**src/rtl/imem_port_arbiter.sv**
```systemverilog
// imem_port_arbiter
// Shares the single-port instruction memory between the fetch stage (reads)
// and the loader/debug path (writes). At most one requester is granted per
// cycle. Fetch is protected from starvation by a bounded loader streak, and
// the loader can take exclusive ownership (lock) for program download.
// The memory read latency is one cycle; the arbiter only tracks which cycle
// carries a fetch response and passes the read data straight through.

module imem_port_arbiter #(
    parameter int ADDR_WIDTH   = 32,
    parameter int DATA_WIDTH   = 32,
    parameter int STARVE_LIMIT = 4
) (
    input  logic                  clk,
    input  logic                  rst,

    // fetch stage (read-only)
    input  logic                  fetch_req,
    input  logic [ADDR_WIDTH-1:0] fetch_addr,
    input  logic                  fetch_flush,
    output logic                  fetch_gnt,
    output logic                  fetch_stall,
    output logic                  fetch_rvalid,
    output logic [DATA_WIDTH-1:0] fetch_rdata,

    // loader / debug write path (write-only)
    input  logic                  load_req,
    input  logic [ADDR_WIDTH-1:0] load_addr,
    input  logic [DATA_WIDTH-1:0] load_data,
    output logic                  load_gnt,
    input  logic                  load_lock,
    output logic                  lock_ack,

    // instruction memory port
    output logic                  mem_write_en,
    output logic [ADDR_WIDTH-1:0] mem_address,
    output logic [DATA_WIDTH-1:0] mem_write_data,
    input  logic [DATA_WIDTH-1:0] mem_read_data
);

    // Counter wide enough to hold 0..STARVE_LIMIT inclusive.
    localparam int CNT_W = (STARVE_LIMIT < 1) ? 1 : $clog2(STARVE_LIMIT + 1);
    localparam logic [CNT_W-1:0] CNT_MAX = CNT_W'(STARVE_LIMIT);

    // OPEN   : normal shared arbitration
    // DRAIN  : lock requested while a fetch response is still in flight;
    //          fetch is blocked for one cycle so the response can land
    // LOCKED : loader owns the memory, fetch is held off entirely
    typedef enum logic [1:0] {
        ST_OPEN   = 2'd0,
        ST_DRAIN  = 2'd1,
        ST_LOCKED = 2'd2
    } state_t;

    state_t           state;
    state_t           next_state;
    logic [CNT_W-1:0] starve_cnt;
    logic [CNT_W-1:0] starve_next;
    logic             rd_pending;
    logic             fetch_forced;

    // Saturating increment of the loader-streak counter.
    function automatic logic [CNT_W-1:0] sat_inc(input logic [CNT_W-1:0] v);
        if (v >= CNT_MAX) begin
            return CNT_MAX;
        end
        return v + 1'b1;
    endfunction

    // State register.
    always_ff @(posedge clk or posedge rst) begin
        if (rst) begin
            state <= ST_OPEN;
        end else begin
            state <= next_state;
        end
    end

    // Next-state logic: a lock request only goes straight to LOCKED when no
    // read response is still due; otherwise one DRAIN cycle absorbs it.
    always_comb begin
        next_state = state;
        case (state)
            ST_OPEN: begin
                if (load_lock) begin
                    next_state = rd_pending ? ST_DRAIN : ST_LOCKED;
                end
            end
            ST_DRAIN: begin
                next_state = load_lock ? ST_LOCKED : ST_OPEN;
            end
            ST_LOCKED: begin
                next_state = load_lock ? ST_LOCKED : ST_OPEN;
            end
            default: begin
                next_state = ST_OPEN;
            end
        endcase
    end

    // Output logic: grants are combinational from requests and registered
    // state. Loader has priority in OPEN unless fetch has waited through a
    // full streak of STARVE_LIMIT loader grants.
    always_comb begin
        fetch_gnt    = 1'b0;
        load_gnt     = 1'b0;
        fetch_forced = fetch_req && (starve_cnt == CNT_MAX);
        case (state)
            ST_OPEN: begin
                if (load_req && !fetch_forced) begin
                    load_gnt = 1'b1;
                end else if (fetch_req) begin
                    fetch_gnt = 1'b1;
                end
            end
            ST_DRAIN, ST_LOCKED: begin
                load_gnt = load_req;
            end
            default: begin
                fetch_gnt = 1'b0;
                load_gnt  = 1'b0;
            end
        endcase
    end

    // Stall is simply a request that did not win this cycle.
    always_comb begin
        fetch_stall = fetch_req && !fetch_gnt;
    end

    // Lock acknowledge is registered so it rises in the first LOCKED cycle
    // and falls in the first cycle back in OPEN.
    always_ff @(posedge clk or posedge rst) begin
        if (rst) begin
            lock_ack <= 1'b0;
        end else begin
            lock_ack <= (next_state == ST_LOCKED);
        end
    end

    // Streak counter: counts loader grants while fetch keeps waiting. It is
    // forced to zero whenever we are, or are about to be, outside OPEN so a
    // return to OPEN always starts with a fresh streak.
    always_comb begin
        starve_next = starve_cnt;
        if ((state != ST_OPEN) || (next_state != ST_OPEN)) begin
            starve_next = '0;
        end else if (fetch_gnt || !fetch_req) begin
            starve_next = '0;
        end else if (load_gnt) begin
            starve_next = sat_inc(starve_cnt);
        end
    end

    // Streak counter register.
    always_ff @(posedge clk or posedge rst) begin
        if (rst) begin
            starve_cnt <= '0;
        end else begin
            starve_cnt <= starve_next;
        end
    end

    // A fetch grant this cycle means the memory returns its word next cycle.
    always_ff @(posedge clk or posedge rst) begin
        if (rst) begin
            rd_pending <= 1'b0;
        end else begin
            rd_pending <= fetch_gnt;
        end
    end

    // Response path: a flush only masks the response landing this cycle;
    // a grant issued alongside the flush returns normally next cycle.
    always_comb begin
        fetch_rvalid = rd_pending && !fetch_flush;
        fetch_rdata  = mem_read_data;
    end

    // Memory port mux; idle drives zeros so the bus is quiet between accesses.
    always_comb begin
        mem_write_en   = 1'b0;
        mem_address    = '0;
        mem_write_data = '0;
        if (load_gnt) begin
            mem_write_en   = 1'b1;
            mem_address    = load_addr;
            mem_write_data = load_data;
        end else if (fetch_gnt) begin
            mem_address    = fetch_addr;
        end
    end

endmodule

```
**config.mk**
```make
export PLATFORM = asap7
export DESIGN_NAME = imem_port_arbiter
export DESIGN_NICKNAME = d
export VERILOG_FILES = /design/src/rtl/imem_port_arbiter.sv
export SDC_FILE = /design/constraint.sdc
export NUM_CORES = 1
export LEC_CHECK = 0
export BUFFER_PORTS_ARGS = -buffer_cell BUFx2_ASAP7_75t_R
export CORE_MARGIN = 1.5
export CORE_UTILIZATION = 31
export CORNER = WC
export DETAILED_ROUTE_END_ITERATION = 8
export PLACE_DENSITY_LB_ADDON = 0.3
export SYNTH_ARGS = -nofsm -noshare
export SYNTH_HDL_FRONTEND = slang
export SYNTH_SLANG_ARGS = --single-unit
```
**constraint.sdc**
```tcl
# times in ps, capacitances in fF
create_clock -name clk -period 440 [get_ports clk]
set_clock_uncertainty 5 [all_clocks]
set_input_delay 66 -clock clk [delete_from_list [all_inputs] [get_ports clk]]
set_output_delay 66 -clock clk [all_outputs]
set_load 1 [all_outputs]
```
# ---- After elaboration in Yosys (flattened, before gate mapping)
# Index checks and enable logic that the tools add are counted.
dict set report op_classes {
  add_sub_neg 1
  n_lt_le_gt_ge 1
  n_eq_ne 4
  muxes 22
  n_reduce_logical 15
}
# cell count
set op_table {}
lappend op_table {{$mux 32} 3}
lappend op_table {{$mux 3} 5}
lappend op_table {{$mux 1} 9}
lappend op_table {{$mux 2} 3}
lappend op_table {{$eq 2x2->1 const B} 2}
lappend op_table {{$logic_and 1x1->1} 4}
lappend op_table {{$logic_not 1->1} 4}
lappend op_table {{$pmux 2 s2} 1}
lappend op_table {{$reduce_bool 2->1} 2}
lappend op_table {{$add 3x1->3 const B} 1}
lappend op_table {{$eq 3x3->1 const B} 1}
lappend op_table {{$ge 3x3->1 const B} 1}
lappend op_table {{$reduce_bool 3->1} 1}
lappend op_table {{$eq 2x1->1 const B} 1}
lappend op_table {{$logic_not 2->1} 1}
lappend op_table {{$logic_or 1x1->1} 2}
lappend op_table {{$pmux 1 s2} 1}
lappend op_table {{$reduce_or 2->1} 1}
dict set report totals {
  regBits 7
  inputBits 134
  output_inout_bits 102
  word_cells 47
}

# ---- Longest topological paths before layout
# Gate-level depths: netlist of the first run.
dict set report logic_depth {
  depth_word 13
  mapped_depth 7
  depth_no_buf 3
}

# ---- Worst setup path after synthesis of the first run
# No wires, ideal clock.
dict set report synth_path {
  kind {register -> output}
  start {register state[0]}
  end {output port mem_address[10]}
  arrival_ps 337.8
  t_required_ps 369.0
  setup_slack_ps 31.2
  stages_incl_launch_ff 7
  n_path_buf 3
  path_cell_list {DFFASRHQNx1 -> OA21x2 -> OA31x2 -> BUFx6f -> BUFx12f -> AO32x1 -> BUFx3}
}
dict set report synth_via {
  elab_chain_cells 4
  word_cells_on_any_way 8
  classes_between {2 x eq/ne; 4 x mux; 2 x reduce/logical}
}
# element line
set synth_lines {}
lappend synth_lines {{from (decl)} 55} ;# state_t state;
lappend synth_lines {{from (signal assigned)} 75} ;# state <= next_state;
lappend synth_lines {{$eq 2x1->1 (tied with other cells)} 108} ;# case (state)
lappend synth_lines {{$reduce_or 2->1 (no source line) or $mux 1 (tied branches)} n/a}
lappend synth_lines {{$pmux 1 s2 or $mux 32 (tied branches)} {108, 189}}
lappend synth_lines {{$mux 32 (*)} 185} ;# if (load_gnt) begin
lappend synth_lines {{to (decl)} 36} ;# output logic [ADDR_WIDTH-1:0] mem_address,
# Mark *: on every way between the ends. The rest lies on a longest branch, timed or not.

==> PnR_summary.wiki, run 1 <==
{| class="wikitable"
! Metric !! Value
|-
| # H-tree levels || 1
|-
| Failing checks || negative setup slack
|-
| Wirelength, routed || 746 µm
|-
| Clock buffers created by TritonCTS || 3
|-
| Commonest non-fill, non-tap cell in the layout || BUFx2_ASAP7_75t_R
|-
| Required time worst endpoint || 369 ps
|-
| Count of routing violations after the opening detailed-route iteration || 115
|-
| Worst Setup Start Kind || register
|-
| M3 Wirelength || 271 µm
|-
| Routed M2 length || 250 µm
|-
| Total gr overflow || 0
|-
| Number of design rule violations left after detail routing || 0
|-
| Ports placed on the boundary || 236
|-
| Final period utilization || 1.03
|-
| Max Buffers Root-to-Sink || 2
|-
| Avg Inst Size Synth || 0.102 µm²
|-
| Arrival time worst endpoint || 381 ps
|-
| Number of port buffers || 171
|-
| RSZ-0062 raised after global routing || true
|-
| CTS clock-pin slew for the worst setup and hold paths || 19 ps
|-
| Cell type with the largest total area after synthesis || BUFx2_ASAP7_75t_R
|-
| Share of Yosys cell area claimed by the top area cell type || 0.218
|-
| Maximum single-stage delay on the critical path || 104 ps
|-
| Initial core utilization || 0.325
|-
| Die boundary height || 10.6 µm
|-
| Unique cell type count in the Yosys netlist || 21
|-
| Area added between synthesis and finish || 53.0%
|-
| Synth Warn # || 1
|-
| Final setup violation count || 61
|-
| Largest cells by area after synthesis || BUFx2_ASAP7_75t_R, AO32x1_ASAP7_75t_R, AND2x2_ASAP7_75t_R
|-
| Drt wl/cell || 2.17 µm
|-
| Worst Setup Slack, final || -11.6 ps
|-
| Worst slack at placement || 31.4 ps
|-
| Outcome || complete, but fails checks
|-
| Detailed-routing iteration count for the pre-antenna-repair pass || 4
|-
| Least-Margin Pin Slew || 82.5 ps
|-
| Hold-fix buffer count after cts || 0
|-
| Fmax || 2.21 GHz
|-
| Library cell contributing the largest single delay on the critical path || DFFASRHQNx1_ASAP7_75t_R
|-
| Placed wire-length estimate after detailed placement || 657 µm
|-
| M4 Routed Length || 94 µm
|-
| Placed cell areas || 26.8 µm²
|-
| Post-detailed-route count of antenna-violating nets || 0
|-
| Flops & latches, synth || 6
|-
| Post-Synthesis Cells || 176
|-
| Count of inserted antenna diode cells || 0
|-
| Areal power density over the cells || 2270 nW/µm²
|-
| Final standard cell area without fillers || 27.6 µm²
|-
| Minimum period implied by the final worst setup slack || 452 ps
|-
| Wire length of the first global-routing pass || 1.04 mm
|-
| Max Slew Vio Count || 0
|-
| Count of vias placed by the detailed router || 2110
|-
| Die area || 113 µm²
|-
| Number of violations of the max-capacitance limit || 0
|-
| Die Width || 10.6 µm
|-
| Standby leakage power || 346 nW
|-
| Share of post-route cells with drive strength above 1 || 0.786
|-
| Netlist area before placement || 18.0 µm²
|-
| Worst-path maximum fanout || 18
|-
| Core outline area || 55.5 µm²
|-
| Top library cells by usage in the layout, fill and taps aside || BUFx2_ASAP7_75t_R, AND2x2_ASAP7_75t_R, AO32x1_ASAP7_75t_R, BUFx3_ASAP7_75t_R
|-
| Site row count || 27
|-
| Maximum number of pins on one net before global-route repair || 31
|-
| Routability cong. || 0.533
|-
| Hold Vio Cnt, Final || 0
|-
| Cell chosen for the clock root || BUFx2_ASAP7_75t_R
|-
| Worst vdd ir || 0.421 mV
|-
| Nature of the critical path endpoint || output pin
|-
| Sequential-to-total area share from yosys stat || 0.126
|-
| TritonCTS clock tree || done
|-
| Worst setup path class || reg -> out
|-
| Overall routing resource usage || 0.0728
|-
| Critical path cell sequence || OA21x2 > OA31x2 > BUFx6f > AO32x1 > BUFx3
|-
| Worst slew margin relative to its limit || 0.742
|-
| Via density per instance || 6.13
|-
| Total Nets Final || 426
|-
| Total number of clock tree sinks || 6
|-
| Clock latency on the worst-skew pair || 52 ps
|-
| Via count of the first global-routing pass || 1980
|-
| Kind of path behind the tightest hold check || in -> async
|}
[layout make-up]
class,instances,area (µm²)
Tap cell,54,1.57
Timing Repair Buffer,185,14.1
Multi-Input combinational cell,87,9.00
Tie cell,6,0.262
Sequential cell,6,2.27
Clock buffer,3,0.219
Fill cell,324,27.9
Inverter,3,0.131
[state kept, by name, indices dropped and copies added (netlist names)]
signal and count:
lock_ack 1, rd_pending 1, starve_cnt 3, state 1
[metal layers]
layer / global-route usage / vias up
M7: 0 / -
M6: 0.0121 / 4
M5: 0.0589 / 26
M4: 0.0299 / 141
M3: 0.116 / 220
M2: 0.150 / 936
M1: - / 783
[cells by family after synthesis]
group                     Yosys count  share of synthesized area
xor gates and xnor gates            1                    0.00889
AOI/OAI and AO/OA                  38                      0.249
DFF                                 6                      0.126
and+or+nand+nor                    48                      0.241
buffers and inverters              82                      0.373
other                               1                    0.00243
[critical path: cells and delay by family (launching register included)]
family                 cells  cell delay, ps
AOI/OAI and AO/OA          3             150
buffers and inverters      2              72
DFF                        1             104
[power breakdown]
group	internal [mW]	switching [mW]
combinational	0.0277	0.0162
sequential	0.00832	0.000370
clock	0.00537	0.00427
total	0.0413	0.0209
[per-stage QoR]
step	utilization	std cells	setup TNS (ps)	hold WS (ps)	total power, mW
floorplan	-	181	0	52.0	0.0390
global placement	0.483	339	0	84.8	0.0511
detailed placement	0.483	339	0	85.7	0.0513
CTS	0.497	344	-651	23.8	0.0631
global route	0.497	344	-1398	22.7	0.0655
finish	0.497	344	-470	23.9	0.0625
[cells in the mapped netlist]
master                    n
BUFx3_ASAP7_75t_R        21
AND5x1_ASAP7_75t_R        1
NOR2x1_ASAP7_75t_R        2
XOR2x2_ASAP7_75t_R        1
OR3x1_ASAP7_75t_R         1
DFFASRHQNx1_ASAP7_75t_R   6
OA31x2_ASAP7_75t_R        1
TIEHIx1_ASAP7_75t_R       1
OAI21x1_ASAP7_75t_R       2
OA21x2_ASAP7_75t_R        3
BUFx2_ASAP7_75t_R        54
NAND2x1_ASAP7_75t_R       3
AND4x1_ASAP7_75t_R        3
AND2x2_ASAP7_75t_R       34
AND3x1_ASAP7_75t_R        2
INVx1_ASAP7_75t_R         3
NAND3x1_ASAP7_75t_R       1
AO32x1_ASAP7_75t_R       32
BUFx12f_ASAP7_75t_R       2
BUFx6f_ASAP7_75t_R        2
OR2x2_ASAP7_75t_R         1
[path summary, 6_finish.rpt]
kind	slack, ps	cells after the start	endpoint	startpoint
min in group clk	40	2	state[0]	load_lock
max	-12	5	mem_address[21]	lock_ack
min reg2reg	106	2	state[0]	rd_pending
min	24	2	rd_pending	rst
max in group asynchronous	382	2	starve_cnt[2]	rst
max reg2reg	122	4	starve_cnt[2]	lock_ack
[what timing repair did]
| item | 4_1_cts | 5_1_grt |
|---|---|---|
| setup buffers | 2 | 0 |
| resized for setup | 28 | 1 |
| setup endpoints to repair | 65 | 64 |
| pin swaps | 1 | 0 |
Power figures use the tool's default switching activity.
==> run 2, diff against run 1 <==
CELL_PAD_IN_SITES_DETAIL_PLACEMENT = 0   (was default)
CELL_PAD_IN_SITES_GLOBAL_PLACEMENT = 1   (was default)
CORE_UTILIZATION = 18   (was 31)
TNS_END_PERCENT = 50   (was default)
==> run 2 against run 1 <==
  * Largest power group unchanged
  * Register-to-register slack hardly changed
  * Via count is 1.2% lower
  * Non-clock buffer count is 1 lower
  * The run still ends with negative setup slack unresolved
  * Global-route usage is 2.6 points lower
  * Maximum frequency is 1.3% lower
  * Largest cell class unchanged
  * Clock power is 2.7% higher
  * Power is 1.2% higher
  * First-iteration DRC count is 35% lower
  * Sequential share of layout area is 0.22 points lower
  * Worst hold slack worse by 1.0 ps
  * Final area is 2.8% higher
==> PnR_summary.wiki, run 2 (synthesized netlist as in run 1, its figures left out) <==
{| class="wikitable"
! Metric !! Value
|-
| RSZ-0062 raised after global routing || true (unchanged)
|-
| Post-detailed-route count of antenna-violating nets || 0 (unchanged)
|-
| Clock latency on the worst-skew pair || 53 ps (was 52 ps)
|-
| Total gr overflow || 0 (unchanged)
|-
| Die Width || 13.0 µm (was 10.6 µm)
|-
| Final period utilization || 1.04 (was 1.03)
|-
| Part of the total power dissipated in sequential elements || 0.137 (was 0.139)
|-
| Minimum period implied by the final worst setup slack || 457 ps (was 452 ps)
|-
| Detailed-routing iteration count for the pre-antenna-repair pass || 2 (was 4)
|-
| Top library cells by usage in the layout, fill and taps aside || BUFx2_ASAP7_75t_R, AND2x2_ASAP7_75t_R, AO32x1_ASAP7_75t_R, BUFx3_ASAP7_75t_R (unchanged)
|-
| Max Slew Vio Count || 0 (unchanged)
|-
| Endpoint of the worst-slack reg-to-reg timing path || starve_cnt[2] (unchanged)
|-
| Net switching power of the design || 21.2 µW (was 20.9 µW)
|-
| Switching part of the total || 0.334 (was 0.333)
|-
| Setup Total Neg Slack || -460 ps (was -470 ps)
|-
| Count of vias placed by the detailed router || 2085 (was 2110)
|-
| Launch point of the critical path || lock_ack (unchanged)
|-
| Die area || 169 µm² (was 113 µm²)
|-
| Share of post-route cells with drive strength above 1 || 0.785 (was 0.786)
|-
| Core Util, Final || 0.292 (was 0.497)
|-
| Final setup violation count || 50 (was 61)
|-
| Wirelength, routed || 747 µm (was 746 µm)
|-
| Hold Vio Cnt, Final || 0 (unchanged)
|-
| Commonest non-fill, non-tap cell in the layout || BUFx2_ASAP7_75t_R (unchanged)
|-
| M4 Routed Length || 106 µm (was 94 µm)
|-
| Die boundary height || 13.0 µm (was 10.6 µm)
|-
| Areal power density over the cells || 2230 nW/µm² (was 2270 nW/µm²)
|-
| Via count of the first global-routing pass || 1943 (was 1980)
|-
| Initial core utilization || 0.186 (was 0.325)
|-
| Worst vdd ir || 0.415 mV (was 0.421 mV)
|-
| Least-Margin Pin Slew || 81.2 ps (was 82.5 ps)
|-
| Flip-flop count of the largest register, all copies and words added || 3 (unchanged)
|-
| Wire length of the first global-routing pass || 1.02 mm (was 1.04 mm)
|-
| Routability cong. || 0.502 (was 0.533)
|-
| Required time worst endpoint || 369 ps (about the same)
|-
| Via density per instance || 5.78 (was 6.13)
|-
| CTS clock-pin slew for the worst setup and hold paths || 20 ps (was 19 ps)
|-
| Ports placed on the boundary || 236 (unchanged)
|-
| Worst slack at placement || 38.9 ps (was 31.4 ps)
|-
| Site row count || 36 (was 27)
|-
| Fmax || 2.19 GHz (was 2.21 GHz)
|-
| Area added between synthesis and finish || 57.3% (was 53.0%)
|-
| Hold-fix buffer count after cts || 0 (unchanged)
|-
| Arrival time worst endpoint || 386 ps (was 381 ps)
|-
| Clock power frac || 0.156 (was 0.154)
|-
| Filler Cells Inserted || 462 (was 324)
|-
| Cell chosen for the clock root || BUFx2_ASAP7_75t_R (unchanged)
|-
| Core outline area || 97.1 µm² (was 55.5 µm²)
|-
| Count of routing violations after the opening detailed-route iteration || 75 (was 115)
|-
| Worst setup path end || mem_address[7] (was mem_address[21])
|-
| Internal power contribution || 41.8 µW (was 41.3 µW)
|-
| Maximum number of pins on one net before global-route repair || 31 (unchanged)
|-
| Number of design rule violations left after detail routing || 0 (unchanged)
|-
| Standby leakage power || 353 nW (was 346 nW)
|-
| Worst slew margin relative to its limit || 0.746 (was 0.742)
|-
| Count of inserted antenna diode cells || 0 (unchanged)
|-
| Reg-to-reg setup timing slack || 122 ps (about the same)
|-
| Number of port buffers || 171 (unchanged)
|-
| Reg-to-reg critical path startpoint || lock_ack (unchanged)
|-
| Worst Setup Start Kind || register (unchanged)
|-
| Biggest register || starve_cnt (unchanged)
|-
| Total number of clock tree sinks || 6 (unchanged)
|-
| Clock buffers created by TritonCTS || 3 (unchanged)
|-
| Kind of path behind the tightest hold check || in -> async (unchanged)
|-
| Gate power share || 0.707 (about the same)
|-
| Worst reg2reg path depth || 4 (unchanged)
|-
| Max Buffers Root-to-Sink || 2 (unchanged)
|-
| Placed wire-length estimate after detailed placement || 648 µm (was 657 µm)
|-
| Total Nets Final || 425 (was 426)
|-
| Worst Setup Slack, final || -17.3 ps (was -11.6 ps)
|-
| TritonCTS clock tree || done (unchanged)
|-
| Failing checks || negative setup slack (unchanged)
|-
| # H-tree levels || 1 (unchanged)
|-
| Nature of the critical path endpoint || output pin (unchanged)
|-
| M3 Wirelength || 278 µm (was 271 µm)
|-
| Outcome || complete, but fails checks (unchanged)
|-
| Overall routing resource usage || 0.0472 (was 0.0728)
|-
| Worst setup path class || reg -> out (unchanged)
|-
| Routed M2 length || 235 µm (was 250 µm)
|-
| Drt wl/cell || 2.07 µm (was 2.17 µm)
|-
| Number of violations of the max-capacitance limit || 0 (unchanged)
|-
| Worst-path maximum fanout || 9 (was 18)
|}
==> run 2: per-layer routing <==
layer | part of all wire | track usage | vias up
M3 | 0.37 | 0.0771 | 209
M1 | - | - | 781
M7 | 0 | 0 | -
M2 | 0.31 | 0.0902 | 916
M6 | 0.0067 | 0.00522 | 0
M5 | 0.16 | 0.0404 | 18
M4 | 0.14 | 0.0257 | 161
==> run 2: worst min-delay path by stage <==
| stage | endpoint | slack, ps | depth (start not counted) |
|---|---|---|---|
| 2_1_floorplan | lock_ack | 52 | 1 |
| 3_3_place_gp | rd_pending | 86 | 2 |
| 3_5_place_dp | rd_pending | 85 | 2 |
| 4_1_cts | starve_cnt[0] | 23 | 2 |
| 5_1_grt | starve_cnt[0] | 22 | 2 |
| 6_report | starve_cnt[0] | 23 | 2 |
==> run 2: area by class of cell <==
type / instances / area, µm² / share of cell area
multi-input combinational: 87 / 9.11 / 0.321
inverter: 3 / 0.131 / 0.00462
sequential: 6 / 2.27 / 0.0802
clock buffer: 3 / 0.219 / 0.00771
tap: 72 / 2.10 / 0.0740
timing repair buffer: 184 / 14.3 / 0.503
tie: 6 / 0.262 / 0.00925
==> run 2: metrics by stage <==
step | power, mW | cell area, µm² | hold WS (ps) | std cells
after floorplan | 0.0390 | 18.3 | 52.0 | 181
after global placement | 0.0513 | 27.3 | 86.0 | 357
after detailed placement | 0.0512 | 27.3 | 85.5 | 357
after CTS | 0.0614 | 27.5 | 22.9 | 360
after global routing | 0.0665 | 28.4 | 22.2 | 361
final | 0.0633 | 28.4 | 22.9 | 361
==> run 2: power by group through the flow <==
stage          Clock, mW  Sequential (mW)  Combinational [mW]
5_1_grt           0.0105          0.00872              0.0472
6_report         0.00989          0.00869              0.0447
2_1_floorplan          0          0.00887              0.0301
3_5_place_dp           0          0.00885              0.0424
3_3_place_gp           0          0.00885              0.0425
4_1_cts           0.0101          0.00870              0.0426
==> run 2: timing repair <==
item,in CTS,in global routing
resized for setup,2,31
pin swaps,0,2
endpoints found under the hold margin,0,0
setup endpoints to repair,64,64
setup buffers,0,1
gates cloned,0,0
==> run 2: worst max-delay path, stage by stage (launching register included) <==
cell,delay [ps]
DFFASRHQNx1_ASAP7_75t_R,103
OA21x2_ASAP7_75t_R,47
OA31x2_ASAP7_75t_R,58
BUFx3_ASAP7_75t_R,45
AO32x1_ASAP7_75t_R,48
BUFx2_ASAP7_75t_R,32
==> run 3, diff against run 2 <==
CELL_PAD_IN_SITES_DETAIL_PLACEMENT = 1   (was 0)
==> run 3 against run 2 <==
  * The run still ends with negative setup slack unresolved
  * Worst hold slack gained 0.58 ps
  * Clock-buffer cell count stayed put
  * Global-route usage is 0.42 points higher
  * Critical path depth is the same
  * Critical path type unchanged
  * Highest routed layer unchanged
==> PnR_summary.wiki, run 3 (synthesized netlist as in run 1, its figures left out) <==
{| class="wikitable"
! Metric !! Value
|-
| Outcome || complete, but fails checks (unchanged)
|-
| Failing checks || negative setup slack (unchanged)
|-
| Arrival time worst endpoint || 384 ps (was 386 ps)
|-
| Hold Vio Cnt, Final || 0 (unchanged)
|-
| Hold WS || 23.5 ps (was 22.9 ps)
|-
| Flip-flop count of the largest register, all copies and words added || 3 (unchanged)
|-
| Required time worst endpoint || 369 ps (about the same)
|-
| Number of design rule violations left after detail routing || 0 (unchanged)
|-
| Detailed-routing iteration count for the pre-antenna-repair pass || 3 (was 2)
|-
| Clock buffers created by TritonCTS || 3 (unchanged)
|-
| Count of inserted antenna diode cells || 0 (unchanged)
|-
| TritonCTS clock tree || done (unchanged)
|-
| Launch point of the critical path || lock_ack (unchanged)
|-
| Minimum period implied by the final worst setup slack || 455 ps (was 457 ps)
|-
| Final standard cell area without fillers || 27.6 µm² (was 28.4 µm²)
|-
| Wirelength, routed || 789 µm (was 747 µm)
|-
| Standby leakage power || 327 nW (was 353 nW)
|-
| Via density per instance || 5.89 (was 5.78)
|-
| Number of port buffers || 171 (unchanged)
|-
| Worst setup path class || reg -> out (unchanged)
|-
| Areal power density over the cells || 2200 nW/µm² (was 2230 nW/µm²)
|-
| Worst reg2reg path depth || 4 (unchanged)
|-
| Cell chosen for the clock root || BUFx2_ASAP7_75t_R (unchanged)
|-
| Reg-to-reg setup timing slack || 119 ps (was 122 ps)
|-
| Filler Cells Inserted || 617 (was 462)
|-
| Worst Setup Slack, final || -15.2 ps (was -17.3 ps)
|-
| Number of violations of the max-capacitance limit || 0 (unchanged)
|-
| Fmax || 2.20 GHz (was 2.19 GHz)
|-
| Area added between synthesis and finish || 53.0% (was 57.3%)
|-
| CTS clock-pin slew for the worst setup and hold paths || 19 ps (was 20 ps)
|-
| Drt wl/cell || 2.19 µm (was 2.07 µm)
|-
| Top library cells by usage in the layout, fill and taps aside || BUFx2_ASAP7_75t_R, AND2x2_ASAP7_75t_R, AO32x1_ASAP7_75t_R, DFFASRHQNx1_ASAP7_75t_R, TIEHIx1_ASAP7_75t_R (was BUFx2_ASAP7_75t_R, AND2x2_ASAP7_75t_R, AO32x1_ASAP7_75t_R, BUFx3_ASAP7_75t_R)
|-
| Total gr overflow || 0 (unchanged)
|-
| Final setup violation count || 64 (was 50)
|-
| Wire length of the first global-routing pass || 1.11 mm (was 1.02 mm)
|-
| Site row count || 36 (unchanged)
|-
| Commonest non-fill, non-tap cell in the layout || BUFx2_ASAP7_75t_R (unchanged)
|-
| Ports placed on the boundary || 236 (unchanged)
|-
| Overall routing resource usage || 0.0513 (was 0.0472)
|-
| Share of post-route cells with drive strength above 1 || 0.785 (unchanged)
|-
| Count of routing violations after the opening detailed-route iteration || 61 (was 75)
|-
| Routability cong. || 0.502 (unchanged)
|-
| Total number of clock tree sinks || 6 (unchanged)
|-
| Nature of the critical path endpoint || output pin (unchanged)
|-
| Total Nets Final || 425 (unchanged)
|-
| Maximum number of pins on one net before global-route repair || 31 (unchanged)
|-
| Die boundary height || 13.0 µm (unchanged)
|-
| Worst slew margin relative to its limit || 0.751 (was 0.746)
|-
| Count of vias placed by the detailed router || 2128 (was 2085)
|-
| Least-Margin Pin Slew || 79.7 ps (was 81.2 ps)
|-
| Core Util, Final || 0.284 (was 0.292)
|-
| Die Width || 13.0 µm (unchanged)
|-
| Die area || 169 µm² (unchanged)
|-
| Max Slew Vio Count || 0 (unchanged)
|-
| Max Buffers Root-to-Sink || 2 (unchanged)
|-
| Clock latency on the worst-skew pair || 52 ps (was 53 ps)
|-
| Placed wire-length estimate after detailed placement || 696 µm (was 648 µm)
|-
| Final period utilization || 1.03 (was 1.04)
|-
| Core outline area || 97.1 µm² (unchanged)
|-
| Placed cell areas || 27.3 µm² (unchanged)
|-
| # H-tree levels || 1 (unchanged)
|-
| RSZ-0062 raised after global routing || true (unchanged)
|-
| Worst vdd ir || 0.438 mV (was 0.415 mV)
|-
| Reg-to-reg critical path startpoint || lock_ack (unchanged)
|-
| Worst-path maximum fanout || 30 (was 9)
|-
| Hold-fix buffer count after cts || 0 (unchanged)
|-
| Initial core utilization || 0.186 (unchanged)
|-
| Endpoint of the worst-slack reg-to-reg timing path || starve_cnt[2] (unchanged)
|-
| Biggest register || starve_cnt (unchanged)
|-
| Worst Setup Start Kind || register (unchanged)
|-
| Kind of path behind the tightest hold check || in -> async (unchanged)
|-
| Post-detailed-route count of antenna-violating nets || 0 (unchanged)
|-
| Via count of the first global-routing pass || 2148 (was 1943)
|}
==> run 3: final cells by class <==
class | instances | area [µm²] | area share
Sequential cell | 6 | 2.27 | 0.0825
Multi-Input combinational cell | 87 | 9.00 | 0.326
Clock buffer | 3 | 0.219 | 0.00793
Inverter | 3 | 0.131 | 0.00476
Timing Repair Buffer | 184 | 13.6 | 0.493
Tie cell | 6 | 0.262 | 0.00951
Tap cell | 72 | 2.10 | 0.0761
==> run 3: metrics by stage <==
step	std cells	setup TNS (ps)	setup WS (ps)	power (mW)
after floorplan	181	0	31.2	0.0390
after global placement	357	0	39.7	0.0513
after detailed placement	357	0	36.7	0.0515
after CTS	361	-698	-18.5	0.0617
after global routing	361	-1530	-30.3	0.0642
final	361	-530	-15.2	0.0607
==> run 3: timing repair <==
item | 4_1_cts | 5_1_grt
setup endpoints to repair | 64 | 64
gates resized for setup | 2 | 0
setup buffers | 1 | 0
pin swaps | 1 | 0
==> run 3: metal layers <==
metal	GRT usage	part of all wire	routed length, µm	vias up
M1	-	-	-	781
M2	0.101	0.34	268	978
M3	0.0856	0.36	286	196
M4	0.0224	0.12	93	157
M5	0.0448	0.17	136	16
M6	0.00522	0.0063	5	0
M7	0	0	0	-
==> run 3: worst max path at each step <==
stage               cells after the start         endpoint
finish                                  5   mem_address[1]
floorplan                               6  mem_address[10]
global route                            5   mem_address[1]
detailed placement                      5  mem_address[28]
CTS                                     5   mem_address[1]
global placement                        5  mem_address[28]
==> run 3: power by group <==
part           leakage (nW)  switching [mW]  total [mW]  internal [mW]
Clock                  2.83         0.00437     0.00974        0.00537
Sequential             11.8        0.000362     0.00870        0.00832
Combinational           312          0.0161      0.0423         0.0259
==> run 3: critical path, cell delays in order (launching register included) <==
cell	delay (ps)
DFFASRHQNx1_ASAP7_75t_R	103
OA21x2_ASAP7_75t_R	47
OA31x2_ASAP7_75t_R	51
BUFx6f_ASAP7_75t_R	46
AO32x1_ASAP7_75t_R	51
BUFx2_ASAP7_75t_R	31
